`config.mk`:
```
export PLATFORM = ihp-sg13g2
export DESIGN_NAME = adc_capture
export DESIGN_NICKNAME = d
export VERILOG_FILES = /design/src/rtl/adc_pkg.sv /design/src/rtl/adc_capture_ram.sv /design/src/rtl/adc_capture.sv
export SDC_FILE = /design/constraint.sdc
export NUM_CORES = 2
export LEC_CHECK = 0
export BUFFER_PORTS_ARGS = -buffer_cell sg13g2_buf_2
export CAP_MARGIN = 20
export CORE_UTILIZATION = 35
export DETAILED_ROUTE_END_ITERATION = 7
export PLACE_DENSITY = 0.52
export SYNTH_ARGS = -nofsm -noshare
export SYNTH_HDL_FRONTEND = slang
export SYNTH_SLANG_ARGS = --single-unit
```
`constraint.sdc`:
```
create_clock -name clock -period 2.8 [get_ports clock]
set_input_delay 0.56 -clock clock [delete_from_list [all_inputs] [get_ports clock]]
set_output_delay 0.56 -clock clock [all_outputs]
set_load 0.05 [all_outputs]
```
`src/rtl/adc_pkg.sv`:
```
// Shared definitions for the ADC capture path and the host-interface block.
package adc_pkg;

  typedef enum logic [1:0] {
    WAIT_LOCK = 2'd0,
    IDLE      = 2'd1,
    CAPTURE   = 2'd2,
    DRAIN     = 2'd3
  } cap_state_e;

  localparam int ADC_DATA_W = 10;
  localparam int ADC_DEPTH  = 256;

  // A zero or oversized request selects a full buffer.
  function automatic int unsigned eff_len(input int unsigned req, input int unsigned depth);
    return (req == 0 || req > depth) ? depth : req;
  endfunction

endpackage

```
`src/rtl/adc_capture_ram.sv`:
```
// Simple dual-port sample buffer with a registered read port, shaped for
// block-RAM inference (no reset on the array or the read register).
module capture_ram #(
  parameter  int WIDTH = 11,
  parameter  int DEPTH = 256,
  localparam int AW    = $clog2(DEPTH)
) (
  input  logic             clock,
  input  logic             wr_en_i,
  input  logic [AW-1:0]    wr_addr_i,
  input  logic [WIDTH-1:0] wr_data_i,
  input  logic             rd_en_i,
  input  logic [AW-1:0]    rd_addr_i,
  output logic [WIDTH-1:0] rd_data_o
);

  logic [WIDTH-1:0] mem [DEPTH];

  always_ff @(posedge clock) begin
    if (wr_en_i) mem[wr_addr_i] <= wr_data_i;
    if (rd_en_i) rd_data_o <= mem[rd_addr_i];
  end

endmodule

```
`src/rtl/adc_capture.sv`:
```
// Lock-qualified ADC snapshot: captures N (optionally decimated) samples on arm,
// then drains them as a valid/ready stream with a one-entry skid register.
module adc_capture
  import adc_pkg::*;
#(
  parameter  int DATA_W    = ADC_DATA_W,
  parameter  int DEPTH     = ADC_DEPTH,
  parameter  int LOCK_WAIT = 1023,
  parameter  int DECIM_W   = 8,
  localparam int AW        = $clog2(DEPTH),
  localparam int LW        = AW + 1
) (
  input  logic               clock,
  input  logic               reset_n,
  input  logic               pll_locked,
  input  logic [DATA_W-1:0]  adc_data,
  input  logic               adc_ovr,
  input  logic               arm,
  input  logic [DECIM_W-1:0] decim,
  input  logic [LW-1:0]      num_samples,
  output logic [DATA_W:0]    out_data,
  output logic               out_valid,
  input  logic               out_ready,
  output logic               out_last,
  output logic               lock_ok,
  output logic               busy,
  output logic               ovr_seen
);

  localparam int CW = $clog2(LOCK_WAIT + 1);

  logic              lock_meta_q, lock_sync_q, lock_ok_q;
  logic [CW-1:0]     lock_cnt_q;
  logic [DATA_W:0]   adc_q;
  cap_state_e        state_q;
  logic [DECIM_W-1:0] decim_q, dec_cnt_q;
  logic [LW-1:0]     len_q, wr_cnt_q, issue_cnt_q;
  logic              pend_q, pend_last_q;
  logic [DATA_W:0]   out_q, skid_q, rd_data;
  logic              out_valid_q, out_last_q, skid_valid_q, skid_last_q;
  logic              ovr_seen_q;
  logic              wr_en, rd_en, pop;
  logic [1:0]        fill;

  always_ff @(posedge clock or negedge reset_n) begin
    if (!reset_n) begin
      lock_meta_q <= 1'b0;
      lock_sync_q <= 1'b0;
      lock_cnt_q  <= '0;
      lock_ok_q   <= 1'b0;
      adc_q       <= '0;
    end else begin
      lock_meta_q <= pll_locked;
      lock_sync_q <= lock_meta_q;
      if (!lock_sync_q)                   lock_cnt_q <= '0;
      else if (lock_cnt_q != CW'(LOCK_WAIT)) lock_cnt_q <= lock_cnt_q + CW'(1);
      lock_ok_q <= lock_sync_q && (lock_cnt_q == CW'(LOCK_WAIT));
      adc_q     <= {adc_ovr, adc_data};
    end
  end

  assign wr_en = (state_q == CAPTURE) && (dec_cnt_q == '0);
  assign pop   = out_valid_q & out_ready;
  // Entries held or in flight after this cycle; a read is issued only if it has a slot.
  assign fill  = {1'b0, out_valid_q} + {1'b0, skid_valid_q} + {1'b0, pend_q} - {1'b0, pop};
  assign rd_en = (state_q == DRAIN) && (issue_cnt_q != len_q) && (fill < 2'd2);

  always_ff @(posedge clock or negedge reset_n) begin
    if (!reset_n) begin
      state_q      <= WAIT_LOCK;
      decim_q      <= '0;
      dec_cnt_q    <= '0;
      len_q        <= '0;
      wr_cnt_q     <= '0;
      issue_cnt_q  <= '0;
      pend_q       <= 1'b0;
      pend_last_q  <= 1'b0;
      out_q        <= '0;
      out_valid_q  <= 1'b0;
      out_last_q   <= 1'b0;
      skid_q       <= '0;
      skid_valid_q <= 1'b0;
      skid_last_q  <= 1'b0;
      ovr_seen_q   <= 1'b0;
    end else if (!lock_sync_q) begin
      state_q      <= WAIT_LOCK;
      dec_cnt_q    <= '0;
      wr_cnt_q     <= '0;
      issue_cnt_q  <= '0;
      pend_q       <= 1'b0;
      out_valid_q  <= 1'b0;
      out_last_q   <= 1'b0;
      skid_valid_q <= 1'b0;
    end else begin
      pend_q <= rd_en;
      if (rd_en) begin
        pend_last_q <= (issue_cnt_q == len_q - LW'(1));
        issue_cnt_q <= issue_cnt_q + LW'(1);
      end
      case (state_q)
        WAIT_LOCK: if (lock_ok_q) state_q <= IDLE;
        IDLE: if (arm) begin
          state_q     <= CAPTURE;
          decim_q     <= decim;
          len_q       <= LW'(eff_len(32'(num_samples), DEPTH));
          dec_cnt_q   <= '0;
          wr_cnt_q    <= '0;
          issue_cnt_q <= '0;
          ovr_seen_q  <= 1'b0;
        end
        CAPTURE: begin
          dec_cnt_q <= (dec_cnt_q == decim_q) ? '0 : dec_cnt_q + DECIM_W'(1);
          if (wr_en) begin
            wr_cnt_q <= wr_cnt_q + LW'(1);
            if (adc_q[DATA_W]) ovr_seen_q <= 1'b1;
            if (wr_cnt_q + LW'(1) == len_q) state_q <= DRAIN;
          end
        end
        DRAIN: begin
          if (!out_valid_q || out_ready) begin
            if (skid_valid_q) begin
              out_q        <= skid_q;
              out_last_q   <= skid_last_q;
              out_valid_q  <= 1'b1;
              skid_q       <= rd_data;
              skid_last_q  <= pend_last_q;
              skid_valid_q <= pend_q;
            end else begin
              out_q       <= rd_data;
              out_last_q  <= pend_q & pend_last_q;
              out_valid_q <= pend_q;
            end
          end else if (pend_q) begin
            skid_q       <= rd_data;
            skid_last_q  <= pend_last_q;
            skid_valid_q <= 1'b1;
          end
          if (pop && out_last_q) state_q <= IDLE;
        end
      endcase
    end
  end

  capture_ram #(.WIDTH(DATA_W + 1), .DEPTH(DEPTH)) u_ram (
    .clock     (clock),
    .wr_en_i   (wr_en),
    .wr_addr_i (wr_cnt_q[AW-1:0]),
    .wr_data_i (adc_q),
    .rd_en_i   (rd_en),
    .rd_addr_i (issue_cnt_q[AW-1:0]),
    .rd_data_o (rd_data)
  );

  assign out_data  = out_q;
  assign out_valid = out_valid_q;
  assign out_last  = out_last_q;
  assign lock_ok   = lock_ok_q;
  assign busy      = (state_q == CAPTURE) || (state_q == DRAIN);
  assign ovr_seen  = ovr_seen_q;

endmodule

```
==> run_results.csv <==
group,metric,value,unit
status,outcome,"finished with violations",
status,failed_checks,"fanout limit",
timing,drv_fanout,6,
place,io_buffers,48,
die,row_count,224,
timing,fin_crit,2.706,ns
detailed_routing,vias,84870,
timing,finalSetupViolCount,0,
logic_synthesis,synth_seq_cells,2925,
die,die_h,885.1,um
logic_synthesis,yosysUniqueCellTypes,38,
grt,grt_use_total,0.1008,
die,core,719400,sq um
grt,grt_overflow,0,
run,maxCapViolations,0,
timing,hold-worst-slack,0.2029,ns
setup_path,cp-start-kind,"flop",
timing,post-route-period-util,0.9663,
logic_synthesis,synth_warnings,1,
setup_path,crit_fanout,8,
logic_synthesis,synth_area,252900,sq um
grt,grt_pass1_wl,874.2,mm
die,boundaryPins,49,
die,fp.dieArea,783400,sq um
pwr,peakVddDrop,9.967,mV
logic_synthesis,synth.avg_cell_area,26.95,sq um
timing,tightest_slew,0.8658,ns
timing,setup_ws,0.09445,ns
clocking,path_clk_slew,0.03,ns
setup_path,cp-end-kind,"flop",
setup_path,path_delay_family,"buffers and inverters",
setup_path,crit_path_top_delay_cell,"dfrbpq_2",
layout,fin_cells,13440,
pwr,cellPowerDensity,324.2,nW/um^2
setup_path,r2r_cells,15,
setup_path,cp.required,3.20,ns
detailed_routing,routed_wl,633.3,mm
die,die_w,885.1,um
clocking,clkLatencyLatePin,0.52,ns
logic_synthesis,yosysSeqAreaShare,0.5666,
layout,final_core_util,0.4153,
setup_path,cp.arrival,3.11,ns
timing,hold_viol,0,
detailed_routing,wl_per_cell,47.14,um
timing,slew_headroom,0.6547,
die,initial_core_util,0.3516,
setup_path,timing.rr.end,"u_ram.rd_data_o[3]$_DFFE_PP_",
setup_path,reg2reg_from,"issue_cnt_q[2]$_DFF_PN0_",
clocking,root_buffer,"buf_16",
timing,fmax,369.6,MHz
setup_path,worst_path_largest_cell_delay,0.30,ns
clocking,cts_tree,"done",
place,dp_cells,12950,
detailed_routing,ant_nets,0,
clocking,cts_setup_buffers,0,
die,nWellTaps,0,
place,hpwlAfterDp,490.0,mm
layout,drive_gt1_frac,0.1089,
place,finalWeightedCongestion,0.4824,
timing,rsz0062_at_grt,"false",
setup_path,regToRegSetupSlack,0.09,ns
pwr,leakage,28.24,uW
hold_path,hp-class,"flop to flop",
clocking,cts_buffers,435,
grt,grt_antenna_before_repair,26,
setup_path,setup.worst_path.end,"u_ram.rd_data_o[3]$_DFFE_PP_",
timing,slew_violations,0,
clocking,clock_sinks,2925,
setup_path,crit_start,"issue_cnt_q[2]$_DFF_PN0_",
layout,areaGrowthSynthToFinish,18.11,%
place,place_ws,-0.3634,ns
grt,grt_max_degree,17,
setup_path,path_buf_inv,7,
clocking,cts_buffer_depth,4,
setup_path,critPathKind,"flop to flop",
setup_path,crit_chain,"buf_8 -> and2_1 -> buf_1 -> buf_2 -> nand3_1 -> nand3_1 -> buf_2 -> o21ai_1 -> a22oi_1 -> buf_8 -> a21oi_2 -> buf_4 -> nor4_1 -> buf_2 -> nor3_1",
setup_path,crit_cells,15,
setup_path,worst_path_most_repeated_cell,"buf_2",
timing,tns,0,ns
layout,nNetsFinal,13440,
detailed_routing,viasPerCell,6.317,
timing,fin_skew,0.02243,ns
detailed_routing,first_pass_iters,5,
detailed_routing,drt-initial-drc-count,4885,
clocking,cts-htree-levels,6,
logic_synthesis,synth_cells,9385,
grt,first_global_vias,91950,
detailed_routing,drc_errors,0,
[what timing repair did]
action / 4_1_cts / 5_1_grt
hold buffers: 22 / 0
endpoints found under the setup margin: 7 / 5
hold endpoints to repair: 22 / 0
gates resized for setup: 8 / 17
pin swaps: 4 / 7
[kinds of logic (layout without fill, tap and decap cells)]
logic type / after synthesis / after routing / share of synthesized area
muxes: 3592 / 3592 / 0.3096
DFF: 2925 / 2925 / 0.5666
and+or+nand+nor: 1091 / 1091 / 0.03890
buffers and inverters: 1069 / 2283 / 0.05533
AOI/OAI and AO/OA: 664 / 664 / 0.02711
xor gates and xnor gates: 43 / 43 / 0.002468
other: 1 / 2837 / 0.00002870
[layout make-up]
type                            count  area, sq um
Fill cell                       41290       420600
Sequential cell                  2925       143300
Multi-Input combinational cell   5390        95660
Clock buffer                      454        20570
Tie cell                         2827        20520
Timing Repair Buffer             1801        18470
Inverter                           28        159.7
Antenna cell                       10        54.43
[metrics by stage]
stage	power (uW)	cell area, sq um
5_1_grt	98740	298700
6_report	96850	298700
4_1_cts	96860	298600
3_3_place_gp	60610	277600
2_1_floorplan	59540	273400
3_5_place_dp	60640	277700
[worst reg2reg max path, stage by stage, from the launching register on]
cell	delay, ns
dfrbpq_2	0.30
buf_8	0.16
and2_1	0.20
buf_1	0.24
buf_2	0.26
nand3_1	0.22
nand3_1	0.09
buf_2	0.15
o21ai_1	0.09
a22oi_1	0.19
buf_8	0.13
a21oi_2	0.15
buf_4	0.13
nor4_1	0.15
buf_2	0.11
nor3_1	0.03
[cell usage after synthesis]
master    count  area share
mux2_1     2934        0.21
a221oi_1    103      0.0059
nor2_2      174      0.0075
nor3_2        3     0.00019
buf_4       288       0.017
o21ai_1     348       0.012
mux4_1      658       0.099
nand4_1      27      0.0012
and2_1       33      0.0012
nand3_1      64      0.0023
buf_8       230       0.021
nand2_2      37      0.0016
and4_1        6     0.00034
a21o_1       36      0.0018
buf_16        6      0.0011
or3_1         4     0.00020
nor2b_1      37      0.0013
xnor2_1      27      0.0015
buf_2       114      0.0041
or4_1         2     0.00011
nor3_1       49      0.0018
dfrbpq_1   2925        0.57
nand3b_1      2     0.00010
nor2b_2       2     0.00010
xor2_1       16     0.00092
a21oi_1      97      0.0035
buf_1       403       0.012
nand2b_1    238      0.0085
inv_1        27     0.00058
tiehi         1    0.000029
or2_1        19     0.00068
nor4_2        2     0.00017
and3_1        5     0.00025
nor4_1       20     0.00086
nand2_1     188      0.0054
nor2_1      179      0.0051
a22oi_1      80      0.0034
inv_4         1    0.000043
[sequential cells by signal, indices dropped and copies added (netlist names), 2 cells and up]
register,flops
out_data,11
decim_q,8
dec_cnt_q,8
u_ram.mem,2816
skid_q,11
issue_cnt_q,9
len_q,9
state_q,2
wr_cnt_q,9
lock_cnt_q,10
u_ram.rd_data_o,11
adc_q,11
[layer usage]
layer   vias up  GRT usage  wire length (um)
Metal1    42510          -                 -
Metal2    40750     0.2332            321600
Metal3     1572     0.1713            293700
Metal4       36   0.002815             16960
Metal5        -  0.0005831              1081
[layout by cell type, fill, tap and decap left out, types with 4 or more instances in the layout]
master            n
mux2_1         2934
dfrbpq_1       2922
tiehi          2827
buf_1           999
mux4_1          658
buf_16          461
buf_2           428
o21ai_1         348
nand2b_1        238
nand2_1         187
buf_8           180
nor2_1          179
nor2_2          174
buf_4           165
a221oi_1        103
a21oi_1          95
a22oi_1          80
nand3_1          64
nor3_1           48
nand2_2          38
nor2b_1          37
a21o_1           36
and2_1           33
xnor2_1          27
nand4_1          27
inv_1            26
dlygate4sd3_1    22
or2_1            19
nor4_1           19
xor2_1           16
antennanp        10
and4_1            6
and3_1            5
nor3_2            4
or3_1             4
[worst min-delay path by stage]
stage / start / endpoint / slack (ns) / cells past startpoint
floorplan: lock_meta_q$_DFF_PN0_ / lock_sync_q$_DFF_PN0_ / 0.18 / 0
global placement: lock_meta_q$_DFF_PN0_ / lock_sync_q$_DFF_PN0_ / 0.19 / 0
detailed placement: lock_meta_q$_DFF_PN0_ / lock_sync_q$_DFF_PN0_ / 0.19 / 0
CTS: arm / state_q[1]$_DFFE_PN0P_ / 0.01 / 3
global route: arm / state_q[1]$_DFFE_PN0P_ / 0.004 / 3
finish: lock_meta_q$_DFF_PN0_ / lock_sync_q$_DFF_PN0_ / 0.20 / 0
[power breakdown]
group          switching (uW)  internal [uW]
Combinational            1850           1110
Clock                   13100          23500
Sequential                280          57000
Total                   15200          81600
Note: power is estimated with default switching activity, not from simulation.
